$ cat config.mk
export PLATFORM = ihp-sg13g2
export DESIGN_NAME = fetch_pc_unit
export DESIGN_NICKNAME = d
export VERILOG_FILES = /design/src/rtl/fetch_pc_unit.sv
export SDC_FILE = /design/constraint.sdc
export NUM_CORES = 1
export LEC_CHECK = 0
export BUFFER_PORTS_ARGS = -buffer_cell sg13g2_buf_2
export CORE_MARGIN = 22
export CORE_UTILIZATION = 35
export DETAILED_ROUTE_END_ITERATION = 8
export GPL_ROUTABILITY_DRIVEN = 0
export MAX_ROUTING_LAYER = Metal4
export PLACE_DENSITY = 0.87
export SLEW_MARGIN = 20
export SYNTH_ARGS = -nofsm -noshare
export SYNTH_HDL_FRONTEND = slang
export SYNTH_SLANG_ARGS = --single-unit
export TNS_END_PERCENT = 5
$ cat constraint.sdc
create_clock -name clk -period 1.75 [get_ports clk]
set_input_delay 0 -clock clk [delete_from_list [all_inputs] [get_ports clk]]
set_output_delay 0 -clock clk [all_outputs]
set_load 0.03 [all_outputs]
$ cat src/rtl/fetch_pc_unit.sv
`default_nettype none
// ============================================================================
// Module      : fetch_pc_unit
// Description : PC / fetch control ahead of the byte-addressed instruction
//               memory: increment, stall, jump/branch redirect, halt detect.
//               Optional macro FETCH_STEP_EN adds debug single-step inputs.
// Revision    : 1.0 - initial release
// ============================================================================
module fetch_pc_unit #(
    parameter int                 bitsDir   = 32,
    parameter int                 MEM_BYTES = 128,
    parameter logic [bitsDir-1:0] HALT_WORD = 32'hFFFFFFFF
) (
    input  logic               clk,
    input  logic               reset,
    input  logic               stall,
    input  logic               jump,
    input  logic [bitsDir-1:0] jump_target,
    input  logic               branch_taken,
    input  logic [bitsDir-1:0] branch_target,
    input  logic [bitsDir-1:0] instruction,
`ifdef FETCH_STEP_EN
    input  logic               step,
    input  logic               step_mode,
`endif
    output logic [bitsDir-1:0] Addr,
    output logic [bitsDir-1:0] pc_plus4,
    output logic               fetch_valid,
    output logic               halted,
    output logic               misaligned
);

    localparam int         c_AW       = $clog2(MEM_BYTES);
    localparam logic [1:0] c_ST_IDLE  = 2'd0;
    localparam logic [1:0] c_ST_RUN   = 2'd1;
    localparam logic [1:0] c_ST_STALL = 2'd2;
    localparam logic [1:0] c_ST_HALT  = 2'd3;

    logic [1:0]      r_state;
    logic [c_AW-1:0] r_pc;
    logic            r_fv;
    logic            r_halted;
    logic            r_mis;
    logic            r_bubble;

    logic               w_redirect;
    logic [bitsDir-1:0] w_target;
    logic [c_AW-1:0]    w_tgt_pc;
    logic               w_tgt_mis;
    logic [c_AW-1:0]    w_pc_inc;
    logic               w_is_halt;
    logic               w_stall;
    logic               w_unused_bits;

    assign w_redirect = jump | branch_taken;
    assign w_target   = jump ? jump_target : branch_target;
    // Targets wrap modulo MEM_BYTES and are forced word-aligned.
    assign w_tgt_pc   = {w_target[c_AW-1:2], 2'b00};
    assign w_tgt_mis  = |w_target[1:0];
    assign w_pc_inc   = r_pc + c_AW'(4);
    assign w_is_halt  = (instruction == HALT_WORD);

`ifdef FETCH_STEP_EN
    assign w_stall = stall | (step_mode & ~step);
`else
    assign w_stall = stall;
`endif

    assign w_unused_bits = ^{jump_target[bitsDir-1:c_AW], branch_target[bitsDir-1:c_AW]};

    assign Addr        = {{(bitsDir-c_AW){1'b0}}, r_pc};
    assign pc_plus4    = {{(bitsDir-c_AW){1'b0}}, w_pc_inc};
    assign fetch_valid = r_fv;
    assign halted      = r_halted;
    assign misaligned  = r_mis;

    always_ff @(posedge clk) begin
        if (reset) begin
            r_state  <= c_ST_IDLE;
            r_pc     <= '0;
            r_fv     <= 1'b0;
            r_halted <= 1'b0;
            r_mis    <= 1'b0;
            r_bubble <= 1'b0;
        end else begin
            case (r_state)
                c_ST_IDLE: begin
                    r_state  <= c_ST_RUN;
                    r_fv     <= 1'b1;
                    r_bubble <= 1'b0;
                end
                c_ST_RUN, c_ST_STALL: begin
                    if (w_redirect) begin
                        r_state  <= c_ST_RUN;
                        r_pc     <= w_tgt_pc;
                        r_fv     <= 1'b0;
                        r_bubble <= 1'b1;
                        r_mis    <= r_mis | w_tgt_mis;
                    // The word presented during a flush bubble is stale, so it is never halt-checked.
                    end else if ((r_state == c_ST_RUN) && !r_bubble && w_is_halt) begin
                        r_state  <= c_ST_HALT;
                        r_fv     <= 1'b0;
                        r_halted <= 1'b1;
                    end else if (w_stall) begin
                        r_state  <= c_ST_STALL;
                        r_fv     <= 1'b0;
                        r_bubble <= 1'b0;
                    end else if ((r_state == c_ST_STALL) || r_bubble) begin
                        r_state  <= c_ST_RUN;
                        r_fv     <= 1'b1;
                        r_bubble <= 1'b0;
                    end else begin
                        r_pc <= w_pc_inc;
                        r_fv <= 1'b1;
                    end
                end
                c_ST_HALT: begin
                    r_fv <= 1'b0;
                end
                default: begin
                    r_state <= c_ST_IDLE;
                    r_fv    <= 1'b0;
                end
            endcase
        end
    end

endmodule
`default_nettype wire

# After elaboration in Yosys (flattened, before gate mapping)
# Index checks and enable logic that the tools add are counted.
word_totals:
  word_cells: 52
  register_bits: 13
  input_bits: 101
classes:
  n_bitwise: 3
  n_mux: 19
  eq_ne: 10
  reduce_logical: 13
  add_sub_neg: 1
ops:
  columns: ["cell", "count"]
  rows:
  - ["7-bit 2-to-1 mux", 5]
  - ["32-bit == test, second input constant", 1]
  - ["2-bit 2-to-1 mux", 4]
  - ["7-bit by 3-bit adder with 7-bit output, second input constant", 1]
  - ["1-bit 2-to-1 mux", 7]
  - ["3-bit AND reduction", 2]
  - ["5-bit inequality test, second input constant", 1]
  - ["2-bit == test, second input constant", 2]
  - ["2-bit inequality test, second input constant", 2]
  - ["4-bit inequality test, second input constant", 1]
  - ["2-bit case mux with 2 select lines", 1]
  - ["2-bit AND reduction", 2]
  - ["4-bit AND reduction", 1]
  - ["2-bit OR reduction", 2]
  - ["3-bit inequality test, second input constant", 1]
  - ["1-bit case mux with 3 select lines", 1]
  - ["2-bit by 1-bit == test with 1-bit output, second input constant", 1]
  - ["1-bit logical AND", 2]
  - ["2-bit logical NOT", 1]
  - ["2-bit by 1-bit inequality test with 1-bit output, second input constant", 1]
  - ["1-bit bitwise OR", 2]
  - ["1-bit case mux with 2 select lines", 1]
  - ["2-bit nonzero test", 1]
  - ["1-bit logical NOT", 1]
  - ["2 further kinds", 2]

# Logic depth before layout (Yosys ltp)
# Gate-level depths: netlist of the first run.
depth:
  word_depth: 7
  ltp_mapped: 5
  depth_no_buf: 5

# Worst setup path before layout of the first run
# OpenSTA, ideal clock, no wires.
synth_path:
  kind: "reg-to-reg"
  start: "reg r_pc[2]"
  end: "reg r_pc[6]"
  synth_period_minus_slack_ns: 1.141
  stages_incl_launch_ff: 6
  arrival_time_ns: 1.019
  setup_ns: 0.122
  n_path_buf: 0
  slack_ns: 0.609
  path_cell_list: "dfrbpq_1 -> nand4_1 -> xnor2_1 -> o21ai_1 -> a21oi_1 -> mux2_1"
synth_between:
  elab_chain_cells: 5
synth_rtl:
  columns: ["element", "line_no", "rtl"]
  rows:
  - ["start: declaration", "40", "logic [c_AW-1:0] r_pc;"]
  - ["start signal: assignment", "95", "r_pc <= w_tgt_pc;"]
  - ["start signal: assignment", "113", "r_pc <= w_pc_inc;"]
  - ["7-bit by 3-bit adder with 7-bit output", "60", "assign w_pc_inc = r_pc + c_AW'(4);"]
  - ["net pc_plus4[6]", "27", "output logic [bitsDir-1:0] pc_plus4,"]
  - ["7-bit 2-to-1 mux", "108", "end else if ((r_state == c_ST_STALL) || r_bubble) begin"]
  - ["7-bit 2-to-1 mux", "104", "end else if (w_stall) begin"]
  - ["7-bit 2-to-1 mux", "100", "end else if ((r_state == c_ST_RUN) && !r_bubble && w_is_halt) begin"]
  - ["7-bit 2-to-1 mux", "93", "if (w_redirect) begin"]
# The timed path passes the listed nets, and every way through them passes these cells. The select of a mux whose other input is x is not followed.
# A chain may end at the register's enable or synchronous reset.

# Worst setup path after layout of the first run
layout_path:
  start: "reg r_state[0]"
  end: "reg r_halted, in the netlist halted"
layout_between:
  elab_chain_cells: 4
  word_cells_on_any_way: 6
  cone_classes: "2 x eq/ne; 4 x reduce/logical"
layout_rtl:
  columns: ["element", "line_no", "rtl"]
  rows:
  - ["start: declaration", "39", "logic [1:0] r_state;"]
  - ["start signal: assignment", "79", "r_state <= c_ST_IDLE;"]
  - ["start signal: assignment", "88", "r_state <= c_ST_RUN;"]
  - ["start signal: assignment", "94", "r_state <= c_ST_RUN;"]
  - ["2-bit by 1-bit == test with 1-bit output", "86, 100", null]
  - ["1-bit logical AND (2 in a row)", "100", null]
  - ["3-bit AND reduction (no source line) *", null, null]
  - ["end signal: assignment", "82", "r_halted <= 1'b0;"]
  - ["end signal: assignment", "103", "r_halted <= 1'b1;"]
  - ["end: declaration", "42", "logic r_halted;"]
# Mark *: on every way between the ends. The rest lies on a longest branch, timed or not.

==> impl_metrics.yaml, run 1 <==
global_routing:
  antenna_found_initial: 0
  grt_pass1_vias: 1098
  grt_max_degree: 9
  grtUsageTotal: 0.0814
  grt_pass1_wl_mm: 8.40
  gr-total-overflow: 0
synthesis:
  synth_cells: 158
  avgSynthCellArea_um2: 11.7
  ys_seq_area_frac: 0.292
  synth_area_um2: 1850
  yosysTopAreaCell: "dfrbpq_1"
  ys.warnings.count: 1
  synth-seq-cells: 11
  synth_area_leaders: "dfrbpq_1 29%, buf_1 22%, a21oi_1 5.9%"
  synth_top_area_frac: 0.292
  synth_cell_types: 24
cells_and_area:
  syn_to_final_growth_pct: 37.2
  fin_nets: 336
  final_util: 0.486
  multiInputGateArea_um2: 840
  regArea_um2: 539
  antennaDiodeCount: 0
  fin_area_um2: 2530
  drive_above_1_share: 0.303
  n_fill_cell: 332
drt:
  dr.pass1.iters: 4
  drt-total-wl_mm: 5.79
  wl_metal2_mm: 3.58
  route.detailed.drc: 0
  dr_total_vias: 1006
  wl_per_cell_um: 24.7
  via_per_inst: 4.30
  routed-wl-metal4_um: 173
  drtIter0Drc: 79
  wl_metal3_mm: 2.04
  postRouteAntennaNets: 0
setup_path:
  worstSetupEndpointType: "flop"
  path_class: "reg2reg"
  path_cells: "nand2b_1 > nor2_1 > nand3_1 > o21ai_1 > and2_1"
  critPathBufInv: 0
  critPathMaxFanout: 7
  crit_required_ns: 1.81
  start_kind: "flop"
  crit_family: "simple AND/OR/NAND/NOR gates"
  cpPeakStageDelay_ns: 0.26
  slowest_stage: "dfrbpq_1"
  worstPathArrival_ns: 1.06
job:
  cap_viol_max_count: 0
cts:
  postCtsSetupRepairBufs: 0
  htreeDepth: 1
  cts_buffer_depth: 2
  cts_resized: 0
  clk_pin_slew_ns: 0.05
  cts_tree: "done"
  cts_buffers: 3
  clkLatencyLatePin_ns: 0.17
  root_buffer: "buf_4"
  clock-sinks: 11
  hold_buffers: 0
floorplan:
  die_w_um: 117
  fp.dieH_um: 117
  num_rows: 19
  num_tap_cells: 0
  fp.dieArea_um2: 13600
  design.core.area_um2: 5210
  ios: 168
  start_util: 0.354
timing:
  grt_setup_unrepaired: "no"
  fin_crit_sh: 0.571
  max-slew-margin-rel: 0.925
  setup_viol: 0
  fmax_mhz: 1000
  tns_ns: 0
  finClkSkew_ns: 0.00259
  maxSlewViolCount: 0
  drv_fanout: 0
  hold_ws_ns: 0.0600
  worst_pin_slew_ns: 0.188
  period_minus_slack_ns: 0.998
  hold_viol_final: 0
place:
  hpwl_mm: 5.24
  postPlaceCellArea_um2: 2480
  io_buffers: 63
outcome:
  status: "complete, no violations"
power:
  finalPower_mw: 0.719
  cellLeakagePower_nw: 174
  powerDensity_nw_per_um2: 284
  ir_worst_vdd_mv: 1.43
min_path:
  hold_class: "in2reg"
-- worst register-to-register path, stage by stage, from the launching register on --
cell	delay, ns
dfrbpq_1	0.26
nand2b_1	0.13
nor2_1	0.09
nand3_1	0.19
o21ai_1	0.13
and2_1	0.10
-- per-layer routing --
layer   part of all wire  track usage  vias to the layer above
Metal5                 0            -                        -
Metal4             0.030     0.000699                        0
Metal3              0.35       0.0708                       21
Metal2              0.62        0.176                      419
Metal1                 -            -                      566
-- flip-flops by register name (all words and copies together), names as in the netlist --
name and cells:
fetch_valid 1, r_state 2, halted 1, r_pc 5
r_bubble 1, misaligned 1
-- cell families after synthesis --
| group | share of synthesized area |
|---|---|
| other | 0.00787 |
| buffers and inverters | 0.245 |
| AOI/OAI and AO/OA | 0.114 |
| and+or+nand+nor | 0.243 |
| xor gates and xnor gates | 0.0393 |
| DFF | 0.292 |
| muxes | 0.0590 |
-- synth_stat cells (all sizes together) --
library cell	count
or2	1
nor2b	5
tiehi	1
tielo	1
buf	57
nor2	11
nand2	8
dfrbpq	11
xnor2	4
inv	7
nand4	9
nor4	2
nor3	2
nand2b	4
and2	2
mux2	6
a21oi	13
nand3	4
xor2	1
a221oi	1
o21ai	8
-- worst paths after layout --
check / from / endpoint / slack, ns / cells after the start
setup / recovery: r_state[0] / halted / 0.75 / 5
hold / removal: stall / r_state[1] / 0.06 / 3
setup reg to reg: r_state[0] / halted / 0.75 / 5
hold reg to reg: misaligned / misaligned / 0.30 / 2
-- metrics by stage --
step           setup slack [ns]  std cells
2_1_floorplan             0.609        221
3_3_place_gp              0.765        230
3_5_place_dp              0.756        230
4_1_cts                   0.748        234
5_1_grt                   0.641        234
6_report                  0.752        234
-- final cells by class --
type | count | share of cell area
multi-input combinational | 81 | 0.332
clock inverter | 1 | 0.00215
clock buffer | 3 | 0.0172
timing repair buffer | 66 | 0.234
tie | 65 | 0.186
inverter | 7 | 0.0151
sequential | 11 | 0.213
-- where the power goes --
part | total [mW] | internal (mW) | switching (mW)
clock | 0.123 | 0.0648 | 0.0576
sequential | 0.372 | 0.360 | 0.0124
combinational | 0.224 | 0.0727 | 0.152
total | 0.719 | 0.497 | 0.222
-- layout by cell type (no fill, tap or decap), types with 3 or more instances in the layout --
cell type,netlist,final
a21oi_1,12,12
buf_1,57,3
buf_2,0,63
buf_4,0,3
dfrbpq_1,11,11
inv_1,7,8
mux2_1,6,6
nand2_1,8,8
nand2b_1,4,4
nand3_1,4,4
nand4_1,9,9
nor2_1,10,10
nor2b_1,5,5
o21ai_1,8,8
tiehi,1,11
tielo,1,54
xnor2_1,4,4
(Power assumes the default switching activity.)
==> run 2, diff against run 1 <==
--- a/config.mk
+++ b/config.mk
@@ -7,11 +7,11 @@
 export LEC_CHECK = 0
 export BUFFER_PORTS_ARGS = -buffer_cell sg13g2_buf_2
 export CORE_MARGIN = 22
-export CORE_UTILIZATION = 35
+export CORE_UTILIZATION = 30
 export DETAILED_ROUTE_END_ITERATION = 8
 export GPL_ROUTABILITY_DRIVEN = 0
 export MAX_ROUTING_LAYER = Metal4
-export PLACE_DENSITY = 0.87
+export PLACE_DENSITY = 0.79
 export SLEW_MARGIN = 20
 export SYNTH_ARGS = -nofsm -noshare
 export SYNTH_HDL_FRONTEND = slang
==> constraint.sdc (replaced) <==
create_clock -name clk -period 0.86 [get_ports clk]
set_input_delay 0 -clock clk [delete_from_list [all_inputs] [get_ports clk]]
set_output_delay 0 -clock clk [all_outputs]
set_load 0.03 [all_outputs]
==> impl_metrics.yaml, run 2 (synthesis results as in run 1) <==
cts:
  cts_buffer_depth: 2
  htreeDepth: 1
  clk_pin_slew_ns: 0.05
  hold_buffers: 0
  root_buffer: "buf_4"
  clock-sinks: 11
  cts_tree: "done"
  clkLatencyLatePin_ns: 0.18
  cts_buffers: 3
drt:
  dr.pass1.iters: 4
  wl_metal2_mm: 3.84
  wl_metal3_mm: 2.33
  dr_total_vias: 1104
  postRouteAntennaNets: 0
  drtIter0Drc: 34
  via_per_inst: 4.26
  routed-wl-metal4_um: 26
  route.detailed.drc: 0
  wl_per_cell_um: 23.9
  drt-total-wl_mm: 6.20
power:
  powerDensity_nw_per_um2: 550
  cellLeakagePower_nw: 205
  finalPower_mw: 1.53
  ir_worst_vdd_mv: 2.65
setup_path:
  r2r_cells: 6
  crit_required_ns: 0.92
  worstSetupEndpointType: "flop"
  timing.critical_path.from: "r_state[1]"
  r2r_slack_ns: -0.05
  start_kind: "flop"
  critPathMaxFanout: 5
  worstPathArrival_ns: 0.97
  rr_startpoint: "r_state[1]"
  r2r-end: "r_pc[4]"
  path_class: "reg2reg"
timing:
  worst_pin_slew_ns: 0.157
  setup_viol: 8
  hold_viol_final: 0
  finClkSkew_ns: 0.00372
  fin_crit_sh: 1.06
  setup_ws_ns: -0.0509
  fmax_mhz: 1100
  period_minus_slack_ns: 0.911
  maxSlewViolCount: 0
  grt_setup_unrepaired: "yes"
  drv_fanout: 0
  max-slew-margin-rel: 0.937
cells_and_area:
  mostFrequentLayoutCells: "63 x buf_2, 54 x tielo, 25 x buf_1, 11 x a21oi_1, 11 x tiehi"
  top_regs: "r_pc: 5 flops, r_state: 2 flops"
  largest_reg_flops: 5
  fin_nets: 361
  final_common_cell: "buf_2"
  final_util: 0.472
  syn_to_final_growth_pct: 51.2
  n_fill_cell: 383
  antennaDiodeCount: 0
  regArea_um2: 548
  regMostFlops: "r_pc"
  drive_above_1_share: 0.328
  multiInputGateArea_um2: 869
floorplan:
  die_w_um: 122
  start_util: 0.312
  num_tap_cells: 0
  num_rows: 20
  fp.dieH_um: 122
  design.core.area_um2: 5910
  fp.dieArea_um2: 15000
  ios: 168
place:
  io_buffers: 63
  hpwl_mm: 5.46
global_routing:
  antenna_found_initial: 0
  gr-total-overflow: 0
  grt_pass1_vias: 1227
  grt_max_degree: 9
  grt_pass1_wl_mm: 8.91
  grtUsageTotal: 0.0761
job:
  cap_viol_max_count: 0
outcome:
  violations: "setup timing"
  status: "finished with violations"
min_path:
  whs_path_depth: 3
  worstHoldEndpoint: "r_state[1]"
  hold_class: "in2reg"
  hp-start: "stall"
run 2: cell count changes in the layout (fill, tap and decap cells not counted), sizes merged:
cell,delta
buf,+25
run 2: through the flow:
stage / instance area [um^2] / setup slack [ns] / cells / hold WS (ns) / TNS (ns)
after global routing: 2790 / -0.123 / 259 / 0.0718 / -0.884
after CTS: 2720 / -0.0414 / 255 / 0.0573 / -0.161
after floorplan: 2310 / -0.210 / 221 / 0.133 / -0.564
final: 2790 / -0.0509 / 259 / 0.0621 / -0.259
after global placement: 2620 / -0.114 / 248 / 0.229 / -0.697
after detailed placement: 2620 / -0.167 / 248 / 0.240 / -1.23
run 2: worst max-delay path by stage:
stage	end	cells past startpoint
floorplan	r_pc[6]	5
global placement	r_pc[4]	6
detailed placement	r_pc[4]	6
CTS	r_pc[6]	5
global route	r_pc[6]	5
finish	r_pc[4]	6
run 2: power by group:
group / switching [mW] / internal, mW
sequential: 0.0159 / 0.736
combinational: 0.335 / 0.190
clock: 0.126 / 0.132
run 2: what timing repair did:
item,in CTS,in global routing
endpoints found under the setup margin,9,13
resized for setup,2,9
setup buffers,3,4
pin swaps,7,7
run 2: final cells by class:
type	instances	share of cell area
tie cells	65	0.169
clock buffers	3	0.0156
repair buffers	91	0.292
inverters	7	0.0137
multi-input cells	81	0.311
flip-flops and latches	11	0.196
clock inverters	1	0.00195
run 2: worst max-delay path, stage by stage (launching register included):
cell and delay [ns]:
dfrbpq_2 0.20, nand2b_2 0.12, buf_1 0.08, nor3_2 0.08
a21oi_2 0.09, buf_8 0.10, mux2_1 0.13
run 2: layer usage:
layer   vias up  track usage  part of all wire
Metal5        -            -                 0
Metal4        0     0.000927            0.0042
Metal3        8       0.0750              0.38
Metal1      615            -                 -
Metal2      481        0.153              0.62
==> run 3, diff against run 2 <==
--- a/config.mk
+++ b/config.mk
@@ -6,12 +6,16 @@
 export NUM_CORES = 1
 export LEC_CHECK = 0
 export BUFFER_PORTS_ARGS = -buffer_cell sg13g2_buf_2
+export CELL_PAD_IN_SITES_DETAIL_PLACEMENT = 1
+export CELL_PAD_IN_SITES_GLOBAL_PLACEMENT = 2
+export CORE_ASPECT_RATIO = 0.5
 export CORE_MARGIN = 22
-export CORE_UTILIZATION = 30
+export CORE_UTILIZATION = 13
+export CTS_CLUSTER_DIAMETER = 80
 export DETAILED_ROUTE_END_ITERATION = 8
 export GPL_ROUTABILITY_DRIVEN = 0
 export MAX_ROUTING_LAYER = Metal4
-export PLACE_DENSITY = 0.79
+export PLACE_DENSITY = 0.78
 export SLEW_MARGIN = 20
 export SYNTH_ARGS = -nofsm -noshare
 export SYNTH_HDL_FRONTEND = slang
==> impl_metrics.yaml, run 3 (synthesis results as in run 1) <==
drt:
  drtIter0Drc: 30
  via_per_inst: 4.11
  wl_metal3_mm: 2.08
  routed-wl-metal4_um: 5
  dr.pass1.iters: 2
  drt-total-wl_mm: 6.76
  route.detailed.drc: 0
  dr_total_vias: 1078
  wl_metal2_mm: 4.67
  postRouteAntennaNets: 0
  wl_per_cell_um: 25.8
cells_and_area:
  antennaDiodeCount: 0
  final_common_cell: "buf_2"
  drive_above_1_share: 0.351
  top_regs: "r_pc: 5 flops, r_state: 2 flops"
  finalNonFillerCells: 262
  largest_reg_flops: 5
  mostFrequentLayoutCells: "68 x buf_2, 54 x tielo, 23 x buf_1, 11 x tiehi"
  regMostFlops: "r_pc"
  syn_to_final_growth_pct: 55.0
  fin_nets: 364
  fin_area_um2: 2860
  final_util: 0.205
setup_path:
  crit_required_ns: 0.87
  worstPathArrival_ns: 0.93
  start_kind: "flop"
  critPathMaxFanout: 4
  worstSetupEndpointType: "flop"
  path_class: "reg2reg"
place:
  placed_cells: 252
  postPlaceCellArea_um2: 2660
  hpwl_mm: 6.24
  io_buffers: 63
timing:
  finClkSkew_ns: 0.00111
  fin_crit_sh: 1.08
  drv_fanout: 0
  period_minus_slack_ns: 0.925
  fmax_mhz: 1080
  setup_viol: 7
  hold_viol_final: 0
  maxSlewViolCount: 0
  worst_pin_slew_ns: 0.162
  hold_ws_ns: 0.0529
  setup_ws_ns: -0.0647
  max-slew-margin-rel: 0.935
  grt_setup_unrepaired: "yes"
outcome:
  status: "finished with violations"
  violations: "setup timing"
global_routing:
  gr-total-overflow: 0
  grtUsageTotal: 0.0442
  grt_pass1_wl_mm: 9.44
  grt_max_degree: 9
  antenna_found_initial: 0
  grt_pass1_vias: 1205
floorplan:
  num_tap_cells: 0
  die_w_um: 212
  fp.dieArea_um2: 27300
  fp.dieH_um: 128
  start_util: 0.132
  num_rows: 22
  design.core.area_um2: 14000
  ios: 168
cts:
  cts_tree: "done"
  hold_buffers: 0
  htreeDepth: 1
  cts_buffers: 3
  clk_pin_slew_ns: 0.03
  cts_buffer_depth: 2
  clock-sinks: 11
  clkLatencyLatePin_ns: 0.12
  root_buffer: "buf_8"
power:
  ir_worst_vdd_mv: 15.4
  cellLeakagePower_nw: 679
  powerDensity_nw_per_um2: 587
job:
  cap_viol_max_count: 0
min_path:
  hold_class: "in2reg"
==> run 3: cell types whose count changed in the layout (fill, tap and decap cells not counted), sizes merged <==
cell,change
buf,+3
==> run 3: critical path: stages, from the launching register on <==
cell and delay (ns):
dfrbpq_2 0.19, buf_2 0.08, buf_1 0.08, xor2_1 0.11
o21ai_1 0.15, a21oi_2 0.09, mux2_1 0.12
==> run 3: what timing repair did <==
action | 4_1_cts | 5_1_grt
resized for setup | 8 | 8
hold endpoints to repair | 0 | 0
setup endpoints to repair | 8 | 9
pin swaps | 7 | 8
setup buffers | 3 | 3
==> run 3: metal layers <==
metal / vias up / GRT usage / part of all wire
Metal1: 622 / - / -
Metal2: 454 / 0.0977 / 0.69
Metal3: 2 / 0.0374 / 0.31
Metal4: 0 / 0 / 0.00074
Metal5: - / - / 0
==> run 3: final cells by class <==
class / count / area [um^2]
clock buffers: 3 / 70.8
fillers: 1114 / 11100
tie cells: 65 / 472
flip-flops and latches: 11 / 550
repair buffers: 94 / 846
inverters: 7 / 38.1
multi-input cells: 81 / 878
clock inverters: 1 / 5.44
==> run 3: through the flow <==
stage | total power [mW] | TNS [ns] | setup slack (ns)
floorplan | 1.11 | -0.564 | -0.210
global placement | 1.25 | -0.598 | -0.102
detailed placement | 1.25 | -0.651 | -0.112
CTS | 1.66 | -0.415 | -0.0749
global route | 1.76 | -0.854 | -0.133
finish | 1.68 | -0.340 | -0.0647
==> run 3: path summary, 6_finish.rpt <==
kind / from / cells past startpoint / endpoint / slack (ns)
min: reset / 2 / fetch_valid / 0.05
max reg2reg: r_pc[3] / 6 / r_pc[3] / -0.06
max: r_pc[3] / 6 / r_pc[3] / -0.06
min reg2reg: misaligned / 2 / misaligned / 0.28
==> run 3: report_power, final <==
group          switching [mW]  total [mW]  internal [mW]
registers              0.0159       0.757          0.741
logic                   0.341       0.535          0.194
clock network           0.125       0.386          0.260
